--- config.mk ---
export PLATFORM = ihp-sg13g2
export DESIGN_NAME = uart_rx_loader_flat
export DESIGN_NICKNAME = d
export VERILOG_FILES = /design/src/rtl/uart_pkg.sv /design/src/rtl/uart_rx_loader_if.sv /design/src/rtl/uart_rx_byte.sv /design/src/rtl/uart_rx_loader.sv /design/src/flat_wrapper.sv
export SDC_FILE = /design/constraint.sdc
export NUM_CORES = 1
export LEC_CHECK = 0
export ABC_AREA = 1
export BUFFER_PORTS_ARGS = -buffer_cell sg13g2_buf_2
export CAP_MARGIN = 5
export CORE_UTILIZATION = 45
export DETAILED_ROUTE_END_ITERATION = 8
export PLACE_DENSITY = 0.78
export SLEW_MARGIN = 20
export SYNTH_ARGS = -nofsm -noshare
export SYNTH_HDL_FRONTEND = slang
export SYNTH_SLANG_ARGS = --single-unit
--- constraint.sdc ---
create_clock -name clk -period 2.48 [get_ports clk]
set_input_delay 0.124 -clock clk [delete_from_list [all_inputs] [get_ports clk]]
set_output_delay 0.124 -clock clk [all_outputs]
set_load 0.05 [all_outputs]
--- src/rtl/uart_pkg.sv ---
// Shared types and constants for the UART receive / word loader path.
package uart_pkg;

    typedef enum logic [1:0] {IDLE, START, DATA, STOP} rx_state_t;

    localparam int BITS_PER_FRAME = 8;

    // Count at which the start bit is re-checked: the middle of the bit.
    function automatic int half_bit_last(input int clks_per_bit);
        return clks_per_bit / 2 - 1;
    endfunction

endpackage

--- src/rtl/uart_rx_loader_if.sv ---
// Serial line in, received bytes and assembled memory words out.
interface uart_rx_loader_if #(
    parameter int ADDR_W = 8
) ();
    logic              rxd;
    logic [7:0]        rx_data;
    logic              rx_valid;
    logic              frame_err;
    logic [31:0]       word_data;
    logic              word_valid;
    logic [ADDR_W-1:0] word_addr;
    logic              busy;

    modport master (
        input  rxd,
        output rx_data, rx_valid, frame_err, word_data, word_valid, word_addr, busy
    );

    modport slave (
        output rxd,
        input  rx_data, rx_valid, frame_err, word_data, word_valid, word_addr, busy
    );
endinterface

--- src/rtl/uart_rx_byte.sv ---
// 8N1 receiver: 2-flop synchroniser, bit-timing FSM, shift register.
// Byte/frame_err pulse one cycle after the mid-stop-bit sample; no back-pressure.
module uart_rx_byte
    import uart_pkg::*;
#(
    parameter int CLKS_PER_BIT = 868
) (
    input  logic                      clk,
    input  logic                      reset,
    input  logic                      rxd,
    output logic [BITS_PER_FRAME-1:0] rx_data,
    output logic                      rx_valid,
    output logic                      frame_err,
    output logic                      busy
);

    localparam int               CNT_W     = $clog2(CLKS_PER_BIT);
    localparam logic [CNT_W-1:0] HALF_LAST = CNT_W'(half_bit_last(CLKS_PER_BIT));
    localparam logic [CNT_W-1:0] BIT_LAST  = CNT_W'(CLKS_PER_BIT - 1);
    localparam logic [2:0]       LAST_BIT  = 3'(BITS_PER_FRAME - 1);

    logic                      sync1, rxs;
    rx_state_t                 state, state_d;
    logic [CNT_W-1:0]          cnt, cnt_d;
    logic [2:0]                bit_idx, bit_idx_d;
    logic [BITS_PER_FRAME-1:0] shift, shift_d, rx_data_d;
    logic                      high_seen, high_seen_d;
    logic                      rx_valid_d, frame_err_d;

    always_ff @(posedge clk or posedge reset) begin
        if (reset) begin
            sync1     <= 1'b1;
            rxs       <= 1'b1;
            state     <= IDLE;
            cnt       <= '0;
            bit_idx   <= '0;
            shift     <= '0;
            high_seen <= 1'b0;
            rx_data   <= '0;
            rx_valid  <= 1'b0;
            frame_err <= 1'b0;
            busy      <= 1'b0;
        end else begin
            sync1     <= rxd;
            rxs       <= sync1;
            state     <= state_d;
            cnt       <= cnt_d;
            bit_idx   <= bit_idx_d;
            shift     <= shift_d;
            high_seen <= high_seen_d;
            rx_data   <= rx_data_d;
            rx_valid  <= rx_valid_d;
            frame_err <= frame_err_d;
            busy      <= (state_d != IDLE);
        end
    end

    always_comb begin
        state_d     = state;
        cnt_d       = cnt + CNT_W'(1);
        bit_idx_d   = bit_idx;
        shift_d     = shift;
        high_seen_d = high_seen;
        rx_data_d   = rx_data;
        rx_valid_d  = 1'b0;
        frame_err_d = 1'b0;
        case (state)
            IDLE: begin
                cnt_d = '0;
                // A falling edge only counts once the line has been seen idle, so a break yields one error.
                if (rxs) begin
                    high_seen_d = 1'b1;
                end else if (high_seen) begin
                    state_d     = START;
                    high_seen_d = 1'b0;
                end
            end
            START: begin
                if (cnt == HALF_LAST) begin
                    cnt_d     = '0;
                    bit_idx_d = '0;
                    if (!rxs) begin
                        state_d = DATA;
                    end else begin
                        state_d     = IDLE;
                        high_seen_d = 1'b1;
                    end
                end
            end
            DATA: begin
                if (cnt == BIT_LAST) begin
                    cnt_d     = '0;
                    shift_d   = {rxs, shift[BITS_PER_FRAME-1:1]};
                    bit_idx_d = bit_idx + 3'd1;
                    if (bit_idx == LAST_BIT) state_d = STOP;
                end
            end
            STOP: begin
                // Leave at mid-stop-bit so a back-to-back start edge is not missed.
                if (cnt == BIT_LAST) begin
                    cnt_d       = '0;
                    state_d     = IDLE;
                    high_seen_d = rxs;
                    if (rxs) begin
                        rx_data_d  = shift;
                        rx_valid_d = 1'b1;
                    end else begin
                        frame_err_d = 1'b1;
                    end
                end
            end
            default: state_d = IDLE;
        endcase
    end

endmodule

--- src/rtl/uart_rx_loader.sv ---
// UART loader: bytes packed little-endian into 32-bit words with a wrapping word index.
// word_valid one cycle after the 4th rx_valid; pulses only, consumer cannot stall.
module uart_rx_loader
    import uart_pkg::*;
#(
    parameter int CLKS_PER_BIT = 868,
    parameter int ADDR_W       = 8
) (
    input  logic          clk,
    input  logic          reset,
    uart_rx_loader_if.master bus
);

    logic [BITS_PER_FRAME-1:0]   byte_dat;
    logic                        byte_vld;
    logic [1:0]                  lane;
    logic [3*BITS_PER_FRAME-1:0] partial;
    logic [31:0]                 word;
    logic                        word_vld;
    logic [ADDR_W-1:0]           addr;

    uart_rx_byte #(.CLKS_PER_BIT(CLKS_PER_BIT)) u_byte (
        .clk       (clk),
        .reset     (reset),
        .rxd       (bus.rxd),
        .rx_data   (byte_dat),
        .rx_valid  (byte_vld),
        .frame_err (bus.frame_err),
        .busy      (bus.busy)
    );

    always_ff @(posedge clk or posedge reset) begin
        if (reset) begin
            lane     <= '0;
            partial  <= '0;
            word     <= '0;
            word_vld <= 1'b0;
            addr     <= '0;
        end else begin
            word_vld <= 1'b0;
            // The index stays put for the pulse cycle and advances right after it.
            if (word_vld) addr <= addr + ADDR_W'(1);
            if (byte_vld) begin
                if (lane == 2'd3) begin
                    word     <= {byte_dat, partial};
                    word_vld <= 1'b1;
                    lane     <= '0;
                end else begin
                    partial <= {byte_dat, partial[3*BITS_PER_FRAME-1:BITS_PER_FRAME]};
                    lane    <= lane + 2'd1;
                end
            end
        end
    end

    assign bus.rx_data    = byte_dat;
    assign bus.rx_valid   = byte_vld;
    assign bus.word_data  = word;
    assign bus.word_valid = word_vld;
    assign bus.word_addr  = addr;

endmodule

--- src/flat_wrapper.sv ---
// flat-port wrapper written by rule: the top's interface ports become plain ports
module uart_rx_loader_flat import uart_pkg::*;
#(
    parameter int CLKS_PER_BIT = 868,
    parameter int ADDR_W       = 8
)
  (clk, reset, bus_rxd, bus_rx_data, bus_rx_valid, bus_frame_err, bus_word_data, bus_word_valid, bus_word_addr, bus_busy);
  uart_rx_loader_if #(.ADDR_W(ADDR_W)) bus_i ();
  input  logic clk;
  input  logic reset;
  input wire logic [$bits(bus_i.rxd)-1:0] bus_rxd;
  output wire logic [$bits(bus_i.rx_data)-1:0] bus_rx_data;
  output wire logic [$bits(bus_i.rx_valid)-1:0] bus_rx_valid;
  output wire logic [$bits(bus_i.frame_err)-1:0] bus_frame_err;
  output wire logic [$bits(bus_i.word_data)-1:0] bus_word_data;
  output wire logic [$bits(bus_i.word_valid)-1:0] bus_word_valid;
  output wire logic [$bits(bus_i.word_addr)-1:0] bus_word_addr;
  output wire logic [$bits(bus_i.busy)-1:0] bus_busy;
  assign bus_i.rxd = bus_rxd;
  assign bus_rx_data = bus_i.rx_data;
  assign bus_rx_valid = bus_i.rx_valid;
  assign bus_frame_err = bus_i.frame_err;
  assign bus_word_data = bus_i.word_data;
  assign bus_word_valid = bus_i.word_valid;
  assign bus_word_addr = bus_i.word_addr;
  assign bus_busy = bus_i.busy;
  uart_rx_loader #(.CLKS_PER_BIT(CLKS_PER_BIT), .ADDR_W(ADDR_W)) u_core (.clk(clk), .reset(reset), .bus(bus_i));
endmodule
==> impl_metrics.env, run 1 <==
export IMPL_cts_resized=0
export IMPL_antenna_cells=0
export IMPL_final_cell_area_um2=8790
export IMPL_wire_per_inst_um=22.8
export IMPL_drtPass1Iterations=4
export IMPL_dp_cells=495
export IMPL_yosysTopAreaCell="dfrbpq_1"
export IMPL_avgSynthCellArea_um2=18.4
export IMPL_r2r_end="u_core.u_byte.rx_data[4]"
export IMPL_cp_data_required_time_ns=2.69
export IMPL_grt_pass1_wl_um=19600
export IMPL_ys_seq_area_share_pct=65.8
export IMPL_regToRegStartpoint="u_core.u_byte.cnt[0]"
export IMPL_p_leak_nw=550
export IMPL_arrival_ns=1.50
export IMPL_setup_violations=0
export IMPL_cts_htree_levels=4
export IMPL_portBuffers=54
export IMPL_p_clk_share_pct=25.9
export IMPL_final_common_cell="dfrbpq_1"
export IMPL_fin_crit_ns=1.29
export IMPL_fp_dieH_um=166
export IMPL_rsz0062_at_grt="no"
export IMPL_synth_warnings=1
export IMPL_slowest_stage="nand3_1"
export IMPL_place_hpwl_um=9100
export IMPL_die_w_um=166
export IMPL_p_sw_uw=519
export IMPL_crit_end="u_core.u_byte.rx_data[4]"
export IMPL_crit_type="reg2reg"
export IMPL_final_cell_mix="104 x dfrbpq_1, 69 x nand2_1, 64 x inv_1"
export IMPL_ys_top_cells_by_area="dfrbpq_1 66%, nand2_1 6.5%, o21ai_1 5.2%"
export IMPL_drc=0
export IMPL_finalSetupTns_ns=0
export IMPL_p_total_mw=3.41
export IMPL_r2r_setup_slack_ns=1.19
export IMPL_fillers=901
export IMPL_path_cells="nand2_2 > nor2_2 > nand2_2 > nor2b_2 > nand3_1 > buf_1 > o21ai_1"
export IMPL_via_per_inst=5.84
export IMPL_p_sw_share_pct=15.2
export IMPL_syn_inst=421
export IMPL_cp_start_kind="flip-flop"
export IMPL_crit_fanout=8
export IMPL_min_period_over_period_pct=52.0
export IMPL_fin_hold_ws_ns=0.141
export IMPL_hp_class="in2async"
export IMPL_syn_cell_area_um2=7740
export IMPL_status="finished with violations"
export IMPL_synth_seq_cells=104
export IMPL_ios=55
export IMPL_crit_start="u_core.u_byte.cnt[0]"
export IMPL_root_buffer="buf_4"
export IMPL_vias=3044
export IMPL_cts_tree="built"
export IMPL_clk_latency_ns=0.34
export IMPL_power_density_nw_per_um2=388
export IMPL_grt_max_degree=17
export IMPL_cp_num_cells=7
export IMPL_taps=0
export IMPL_pwr_share_seq_pct=69.8
export IMPL_drive_gt1_share_pct=16.9
export IMPL_ir_drop_uv=2720
export IMPL_max_slew_margin_rel_pct=88.0
export IMPL_final_nets=518
export IMPL_skew_ns=0.00440
export IMPL_placed_area_um2=8340
export IMPL_synthDominantCellAreaShare_pct=65.8
export IMPL_hold_violations=0
export IMPL_clockBufferDepth=2
export IMPL_r2r_cells=7
export IMPL_cts_made_buffers=17
export IMPL_final_antenna_net_count=0
export IMPL_timing_fmax_mhz=776
export IMPL_antenna_found_initial=0
export IMPL_crit_family="simple AND/OR/NAND/NOR gates"
export IMPL_grt_util_all_layers_pct=6.11
export IMPL_initial_utilization_pct=46.2
export IMPL_slew_violations=0
export IMPL_finalNonFillerCells=521
export IMPL_final_core_util_pct=52.4
export IMPL_first_iter_violations=146
export IMPL_row_count=34
export IMPL_drv_fanout=1
export IMPL_cp_common_cell="nand2_2"
export IMPL_endpoint_kind="flip-flop"
export IMPL_grt_remaining_overflow=0
export IMPL_clkSinkCount=104
export IMPL_wl_um=11900
export IMPL_tightest_slew_ns=0.302
export IMPL_comb_power_share_pct=4.3
export IMPL_path_clk_slew_ns=0.04
export IMPL_failed_checks="max-fanout violations"
export IMPL_dieArea_um2=27600
export IMPL_gp_congestion=0.482
export IMPL_path_buf_inv=1
export IMPL_dpl_worst_slack_ns=1.19
export IMPL_ys_types=24
export IMPL_synthesis_nets=424
export IMPL_fin_ws_ns=1.19
export IMPL_grt_pass1_vias=3102
export IMPL_p_int_mw=2.89
export IMPL_core_um2=16800
export IMPL_max_cap_violations=0
export IMPL_syn_to_final_growth_pct=13.6
export IMPL_cpPeakStageDelay_ns=0.29
final cells by class:
type	count	area [um^2]	share of cell area [%]
multi-input combinational	244	2180	24.8
sequential	104	5090	57.9
clock inverter	8	43.5	0.495
clock buffer	17	392	4.46
timing repair buffer	89	755	8.58
inverter	59	327	3.71
sequential cells by signal, summed over array words and instances, names as in the netlist:
name and cells:
u_core.u_byte.high_seen 1, u_core.bus.word_addr 8, u_core.u_byte.rx_valid 1, u_core.partial 24, u_core.u_byte.frame_err 1, u_core.u_byte.cnt 10
u_core.u_byte.busy 1, u_core.bus.word_valid 1, u_core.u_byte.rxs 1, u_core.u_byte.state 2, u_core.u_byte.rx_data 8, u_core.u_byte.sync1 1
u_core.u_byte.shift 8, u_core.u_byte.bit_idx 3, u_core.lane 2, u_core.bus.word_data 32
cells in the mapped netlist, drive strengths merged:
cell type / instances
a21oi: 29
and2: 1
buf: 14
dfrbpq: 104
inv: 59
mux2: 8
nand2: 74
nand3: 12
nand4: 1
nor2: 46
nor2b: 7
nor3: 12
nor4: 1
o21ai: 44
xnor2: 5
xor2: 4
how the worst min path moves through the flow:
stage / from / slack (ns) / cells after the start / endpoint
4_1_cts: reset / 0.13 / 2 / u_core.partial[9]
5_1_grt: reset / 0.14 / 2 / u_core.partial[9]
6_report: reset / 0.14 / 2 / u_core.partial[9]
2_1_floorplan: bus_rxd / 0.17 / 1 / u_core.u_byte.sync1
3_5_place_dp: u_core.u_byte.sync1 / 0.19 / 0 / u_core.u_byte.rxs
3_3_place_gp: u_core.u_byte.sync1 / 0.19 / 0 / u_core.u_byte.rxs
repair_timing:
item                                   CTS  global route
hold buffers                             1             0
setup buffers                            0             0
endpoints found under the hold margin    1             0
worst register-to-register path, stage delays in order, from the launching register on:
cell and delay, ns:
dfrbpq_1 0.22, nand2_2 0.11, nor2_2 0.09, nand2_2 0.05
nor2b_2 0.10, nand3_1 0.29, buf_1 0.20, o21ai_1 0.10
layer usage:
layer	vias to the layer above	global-route usage, %	share of wire [%]	wire length (um)
Metal3	57	8.76	41	4850
Metal4	0	0.0491	2.6	307
Metal5	-	0	0	0
Metal2	1378	16.6	57	6710
Metal1	1609	-	-	-
kinds of logic after synthesis:
group	synth area share, %
and+or+nand+nor	16.1
DFF	65.8
AOI/OAI and AO/OA	8.55
buffers and inverters	6.02
xor gates and xnor gates	1.69
muxes	1.87
power by group through the flow:
stage,Sequential [mW],Combinational [mW],Clock (mW)
floorplan,2.41,0.102,0
global placement,2.40,0.139,0
detailed placement,2.41,0.143,0
CTS,2.38,0.145,0.905
global route,2.38,0.163,0.972
finish,2.38,0.145,0.882
Power figures use the tool's default switching activity.
==> run 2, diff against run 1 <==
--- a/config.mk
+++ b/config.mk
@@ -5,7 +5,7 @@
 export SDC_FILE = /design/constraint.sdc
 export NUM_CORES = 1
 export LEC_CHECK = 0
-export ABC_AREA = 1
+export ABC_AREA = 0
 export BUFFER_PORTS_ARGS = -buffer_cell sg13g2_buf_2
 export CAP_MARGIN = 5
 export CORE_UTILIZATION = 45
==> constraint.sdc (replaced) <==
create_clock -name clk -period 1.3 [get_ports clk]
set_input_delay 0.065 -clock clk [delete_from_list [all_inputs] [get_ports clk]]
set_output_delay 0.065 -clock clk [all_outputs]
set_load 0.05 [all_outputs]
==> run 2 against run 1 <==
- the flow still finishes with violations (max-fanout violations)
- wire length grew 1.3%
- largest cell class unchanged
- utilization grew 1.5 points
- largest power group unchanged
- critical path type unchanged
- sequential share of layout area shrank 2.0 points
- clock power grew 92%
- critical endpoint is now u_core.u_byte.rx_data[3]
==> impl_metrics.env, run 2 <==
export IMPL_clkSinkCount=104
export IMPL_syn_cell_area_um2=7850
export IMPL_final_antenna_net_count=0
export IMPL_die_w_um=167
export IMPL_vias=2751
export IMPL_antenna_cells=0
export IMPL_dpl_worst_slack_ns=0.0530
export IMPL_crit_fanout=8
export IMPL_root_buffer="buf_4"
export IMPL_portBuffers=54
export IMPL_placed_area_um2=8590
export IMPL_drive_gt1_share_pct=21.1
export IMPL_dr_wl_metal4_um=226
export IMPL_status="finished with violations"
export IMPL_slowest_stage="or4_2"
export IMPL_grt_util_all_layers_pct=5.94
export IMPL_antenna_found_initial=0
export IMPL_drc=0
export IMPL_gp_congestion=0.485
export IMPL_power_density_nw_per_um2=717
export IMPL_place_hpwl_um=9050
export IMPL_grt_remaining_overflow=0
export IMPL_first_iter_violations=187
export IMPL_grt_pass1_vias=2850
export IMPL_via_per_inst=6.30
export IMPL_synthDominantCellAreaShare_pct=64.9
export IMPL_path_cells="nand2_2 > or4_2 > or4_2 > mux2_1"
export IMPL_p_leak_nw=546
export IMPL_setup_violations=0
export IMPL_synth_warnings=1
export IMPL_taps=0
export IMPL_max_slew_margin_rel_pct=84.1
export IMPL_row_count=34
export IMPL_p_total_mw=6.53
export IMPL_timing_fmax_mhz=798
export IMPL_synthesis_nets=324
export IMPL_synth_seq_cells=104
export IMPL_dieArea_um2=27900
export IMPL_clk_latency_ns=0.34
export IMPL_core_um2=16900
export IMPL_failed_checks="max-fanout violations"
export IMPL_synth_common_cells="104 x dfrbpq_1, 72 x mux2_1, 14 x inv_1, 12 x a21oi_1"
export IMPL_syn_to_final_growth_pct=16.0
export IMPL_final_core_util_pct=53.9
export IMPL_max_cap_violations=0
export IMPL_crit_type="reg2reg"
export IMPL_ys_top_cells_by_area="dfrbpq_1 65%, mux2_1 17%, xnor2_1 2.0%"
export IMPL_drv_fanout=1
export IMPL_arrival_ns=1.47
export IMPL_cpPeakStageDelay_ns=0.36
export IMPL_ys_seq_area_share_pct=64.9
export IMPL_slew_violations=0
export IMPL_ios=55
export IMPL_final_common_cell="dfrbpq_1"
export IMPL_final_nets=434
export IMPL_fin_crit_ns=1.25
export IMPL_cp_common_cell="or4_2"
export IMPL_grt_max_degree=17
export IMPL_final_cell_mix="102 x dfrbpq_1, 72 x mux2_1, 58 x buf_2"
export IMPL_ir_drop_uv=5160
export IMPL_initial_utilization_pct=46.4
export IMPL_finalNonFillerCells=437
export IMPL_fillers=873
export IMPL_clockBufferDepth=2
export IMPL_path_clk_slew_ns=0.04
export IMPL_wl_um=12000
export IMPL_wl_metal2_um=6770
export IMPL_finalSetupTns_ns=0
export IMPL_yosysTopAreaCell="dfrbpq_1"
export IMPL_yosysMostFrequentCell="dfrbpq_1"
export IMPL_cts_htree_levels=4
export IMPL_ys_types=33
export IMPL_tightest_slew_ns=0.399
export IMPL_hold_violations=0
export IMPL_grt_pass1_wl_um=18900
export IMPL_hp_class="reg2reg"
export IMPL_cp_start_kind="flip-flop"
export IMPL_dp_cells=405
export IMPL_fp_dieH_um=167
export IMPL_min_period_over_period_pct=96.4
export IMPL_final_cell_area_um2=9110
export IMPL_fin_ws_ns=0.0473
export IMPL_synth_ff_type="dfrbpq_1"
export IMPL_skew_ns=0.00693
export IMPL_drtPass1Iterations=4
export IMPL_wl_metal3_um=5010
export IMPL_cts_tree="built"
export IMPL_syn_inst=321
export IMPL_top_layer="Metal4"
export IMPL_avgSynthCellArea_um2=24.5
export IMPL_cts_made_buffers=17
export IMPL_wire_per_inst_um=27.5
export IMPL_endpoint_kind="flip-flop"
export IMPL_largest_register_ffs=32
export IMPL_cp_data_required_time_ns=1.51
export IMPL_fin_hold_ws_ns=0.194
-- run 2: worst paths after layout --
| kind | slack, ns | to | from | depth (start not counted) |
|---|---|---|---|---|
| worst max-delay path | 0.05 | u_core.u_byte.rx_data[3] | u_core.u_byte.cnt[1] | 4 |
| worst min-delay path | 0.19 | u_core.u_byte.rxs | u_core.u_byte.sync1 | 0 |
| worst max register to register | 0.05 | u_core.u_byte.rx_data[3] | u_core.u_byte.cnt[1] | 4 |
| worst min register to register | 0.19 | u_core.u_byte.rxs | u_core.u_byte.sync1 | 0 |
| max in group asynchronous | 0.41 | u_core.partial[9] | reset | 5 |
| min in group asynchronous | 0.38 | u_core.bus.word_data[21] | reset | 3 |
-- run 2: worst max-delay path, delay by kind of cell (launching register included) --
family,cells,cell delay (ns)
muxes,1,0.17
DFF,1,0.22
and+or+nand+nor,3,0.74
-- run 2: timing repair --
action | CTS | global route
resized for setup | 0 | 3
setup endpoints to repair | 0 | 14
setup buffers | 0 | 5
hold endpoints to repair | 2 | 0
hold buffers | 2 | 0
-- run 2: cells by family (layout without fill, tap and decap cells) --
kind of cell              count (synthesis)  in the layout  share of synthesized area, %
xor gates and xnor gates                 17             17                          3.14
DFF                                     104            104                          64.9
AOI/OAI and AO/OA                        25             25                          3.19
muxes                                    72             72                          16.6
and+or+nand+nor                          75             75                          9.52
buffers and inverters                    28            144                          2.59
-- run 2: final cells by class --
class	instances	area [um^2]	share of cell area (%)
Clock inverter	8	43.5	0.478
Sequential cell	104	5100	56.0
Multi-Input combinational cell	189	2560	28.1
Timing Repair Buffer	105	938	10.3
Inverter	14	78.0	0.857
Clock buffer	17	392	4.30
-- run 2: per-layer routing --
layer	track usage, %	vias up
Metal5	0	-
Metal2	15.7	1255
Metal4	0	0
Metal3	8.90	49
Metal1	-	1447
-- run 2: power by group --
part,internal (mW),total (mW),switching (mW)
clock,0.947,1.69,0.739
combinational,0.126,0.337,0.211
sequential,4.45,4.51,0.0590
total,5.52,6.53,1.01
==> run 3, diff against run 2 <==
==> constraint.sdc (replaced) <==
create_clock -name clk -period 1.31 [get_ports clk]
set_input_delay 0.0655 -clock clk [delete_from_list [all_inputs] [get_ports clk]]
set_output_delay 0.0655 -clock clk [all_outputs]
set_load 0.05 [all_outputs]
==> run 3 against run 2 <==
- the flow still finishes with violations (max-fanout violations)
- clock power barely moved
- design area down 0.60%
- first-iteration DRC count up 9.6%
- global-route usage down 0.19 points
- clock skew fell by 0.0021 ns
- non-clock buffer count down 4
- power fell by 0.97%
- largest power group unchanged
==> impl_metrics.env, run 3 (synthesis gave the netlist of run 2 again) <==
export IMPL_status="finished with violations"
export IMPL_failed_checks="max-fanout violations"
export IMPL_crit_start="u_core.u_byte.cnt[0]"
export IMPL_comb_power_share_pct=5.0
export IMPL_post_cts_setup_buffers=0
export IMPL_row_count=34
export IMPL_crit_end="u_core.u_byte.rx_data[1]"
export IMPL_clkSinkCount=104
export IMPL_grt_util_all_layers_pct=5.75
export IMPL_wl_um=11600
export IMPL_r2r_setup_slack_ns=0.07
export IMPL_hold_violations=0
export IMPL_wire_per_inst_um=26.8
export IMPL_ios=55
export IMPL_fin_crit_ns=1.24
export IMPL_cp_start_kind="flip-flop"
export IMPL_top_layer="Metal5"
export IMPL_grt_remaining_overflow=0
export IMPL_grt_max_degree=17
export IMPL_timing_fmax_mhz=809
export IMPL_fillers=867
export IMPL_arrival_ns=1.45
export IMPL_grt_pass1_vias=2808
export IMPL_setup_violations=0
export IMPL_pwr_share_seq_pct=69.1
export IMPL_final_antenna_net_count=0
export IMPL_p_clk_share_pct=25.9
export IMPL_drv_fanout=1
export IMPL_p_sw_share_pct=15.4
export IMPL_regToRegStartpoint="u_core.u_byte.cnt[0]"
export IMPL_root_buffer="buf_4"
export IMPL_multi_input_area_um2=2550
export IMPL_antenna_cells=0
export IMPL_antenna_found_initial=0
export IMPL_rsz0062_at_grt="no"
export IMPL_drc=0
export IMPL_drive_gt1_share_pct=20.6
export IMPL_drtPass1Iterations=4
export IMPL_final_cell_mix="104 x dfrbpq_1, 72 x mux2_1, 59 x buf_2"
export IMPL_initial_utilization_pct=46.4
export IMPL_first_iter_violations=205
export IMPL_skew_ns=0.00478
export IMPL_portBuffers=54
export IMPL_cts_made_buffers=17
export IMPL_syn_to_final_growth_pct=15.3
export IMPL_clk_latency_ns=0.33
export IMPL_ff_latch_area_um2=5090
export IMPL_p_sw_uw=996
export IMPL_endpoint_kind="flip-flop"
export IMPL_wl_metal3_um=5130
export IMPL_fp_dieH_um=167
export IMPL_final_nets=430
export IMPL_power_density_nw_per_um2=714
export IMPL_finalSetupTns_ns=0
export IMPL_cts_htree_levels=4
export IMPL_vias=2753
export IMPL_wl_metal2_um=6140
export IMPL_max_cap_violations=0
export IMPL_final_common_cell="dfrbpq_1"
export IMPL_via_per_inst=6.36
export IMPL_gp_congestion=0.482
export IMPL_clockBufferDepth=2
export IMPL_die_w_um=167
export IMPL_crit_fanout=8
export IMPL_cp_data_required_time_ns=1.52
export IMPL_crit_type="reg2reg"
export IMPL_dr_wl_metal4_um=321
export IMPL_slew_violations=0
export IMPL_core_um2=16900
export IMPL_p_leak_nw=551
export IMPL_r2r_end="u_core.u_byte.rx_data[1]"
export IMPL_tightest_slew_ns=0.402
export IMPL_largest_register_ffs=32
export IMPL_dieArea_um2=27900
export IMPL_ir_drop_uv=22800
export IMPL_place_hpwl_um=8920
export IMPL_hp_class="reg2reg"
export IMPL_cts_tree="built"
export IMPL_taps=0
export IMPL_p_total_mw=6.47
export IMPL_min_period_over_period_pct=94.4
export IMPL_p_int_mw=5.47
export IMPL_r2r_cells=4
export IMPL_max_slew_margin_rel_pct=84.0
export IMPL_grt_pass1_wl_um=18400
export IMPL_path_clk_slew_ns=0.04
[run 3: cell count changes in the layout (fill, tap and decap cells not counted)]
cell and change:
nor3_1 +1, buf_2 +1, nor3_2 -1, buf_8 -1
buf_1 -4, dfrbpq_1 +2, dfrbpq_2 -2
[run 3: per-stage QoR]
stage               instance area, um^2  hold WS (ns)  instances  utilization, %  setup slack, ns
global placement                   8580         0.179        405            50.8            0.132
floorplan                          7850         0.116        321               -           0.0727
detailed placement                 8590         0.179        406            50.8           0.0898
finish                             9050         0.194        433            53.6           0.0735
global route                       9050         0.187        433            53.6          0.00648
CTS                                9050         0.194        433            53.6           0.0697
[run 3: worst min path at each step]
stage	end	depth (start not counted)	from	slack, ns
after floorplan	u_core.u_byte.sync1	1	bus_rxd	0.12
final	u_core.u_byte.rxs	0	u_core.u_byte.sync1	0.19
after detailed placement	u_core.u_byte.sync1	2	bus_rxd	0.18
after global routing	u_core.u_byte.sync1	3	bus_rxd	0.19
after CTS	u_core.u_byte.rxs	0	u_core.u_byte.sync1	0.19
after global placement	u_core.u_byte.sync1	2	bus_rxd	0.18
[run 3: routing by layer]
metal   global-route usage, %  vias up
Metal5                      0        -
Metal3                   9.20       73
Metal1                      -     1442
Metal2                   14.4     1236
Metal4                      0        2
[run 3: layout make-up]
type / count / share of cell area [%]
clock buffers: 17 / 4.33
repair buffers: 101 / 9.88
inverters: 14 / 0.862
clock inverters: 8 / 0.481
flip-flops and latches: 104 / 56.3
multi-input cells: 189 / 28.2
[run 3: critical path, stage by stage, from the launching register on]
cell	delay, ns
dfrbpq_1	0.23
nand2_2	0.11
or4_2	0.29
or4_2	0.32
mux2_1	0.17
[run 3: what timing repair did]
| action | CTS | global route |
|---|---|---|
| gates resized for setup | 0 | 0 |
| hold endpoints to repair | 3 | 0 |
| setup endpoints to repair | 0 | 0 |
| hold buffers | 2 | 0 |
[run 3: power groups by stage]
stage / registers, mW / clock network, mW / logic (mW)
3_3_place_gp: 4.51 / 0 / 0.302
5_1_grt: 4.47 / 1.84 / 0.361
3_5_place_dp: 4.52 / 0 / 0.321
2_1_floorplan: 4.52 / 0 / 0.222
6_report: 4.47 / 1.67 / 0.324
4_1_cts: 4.47 / 1.71 / 0.324
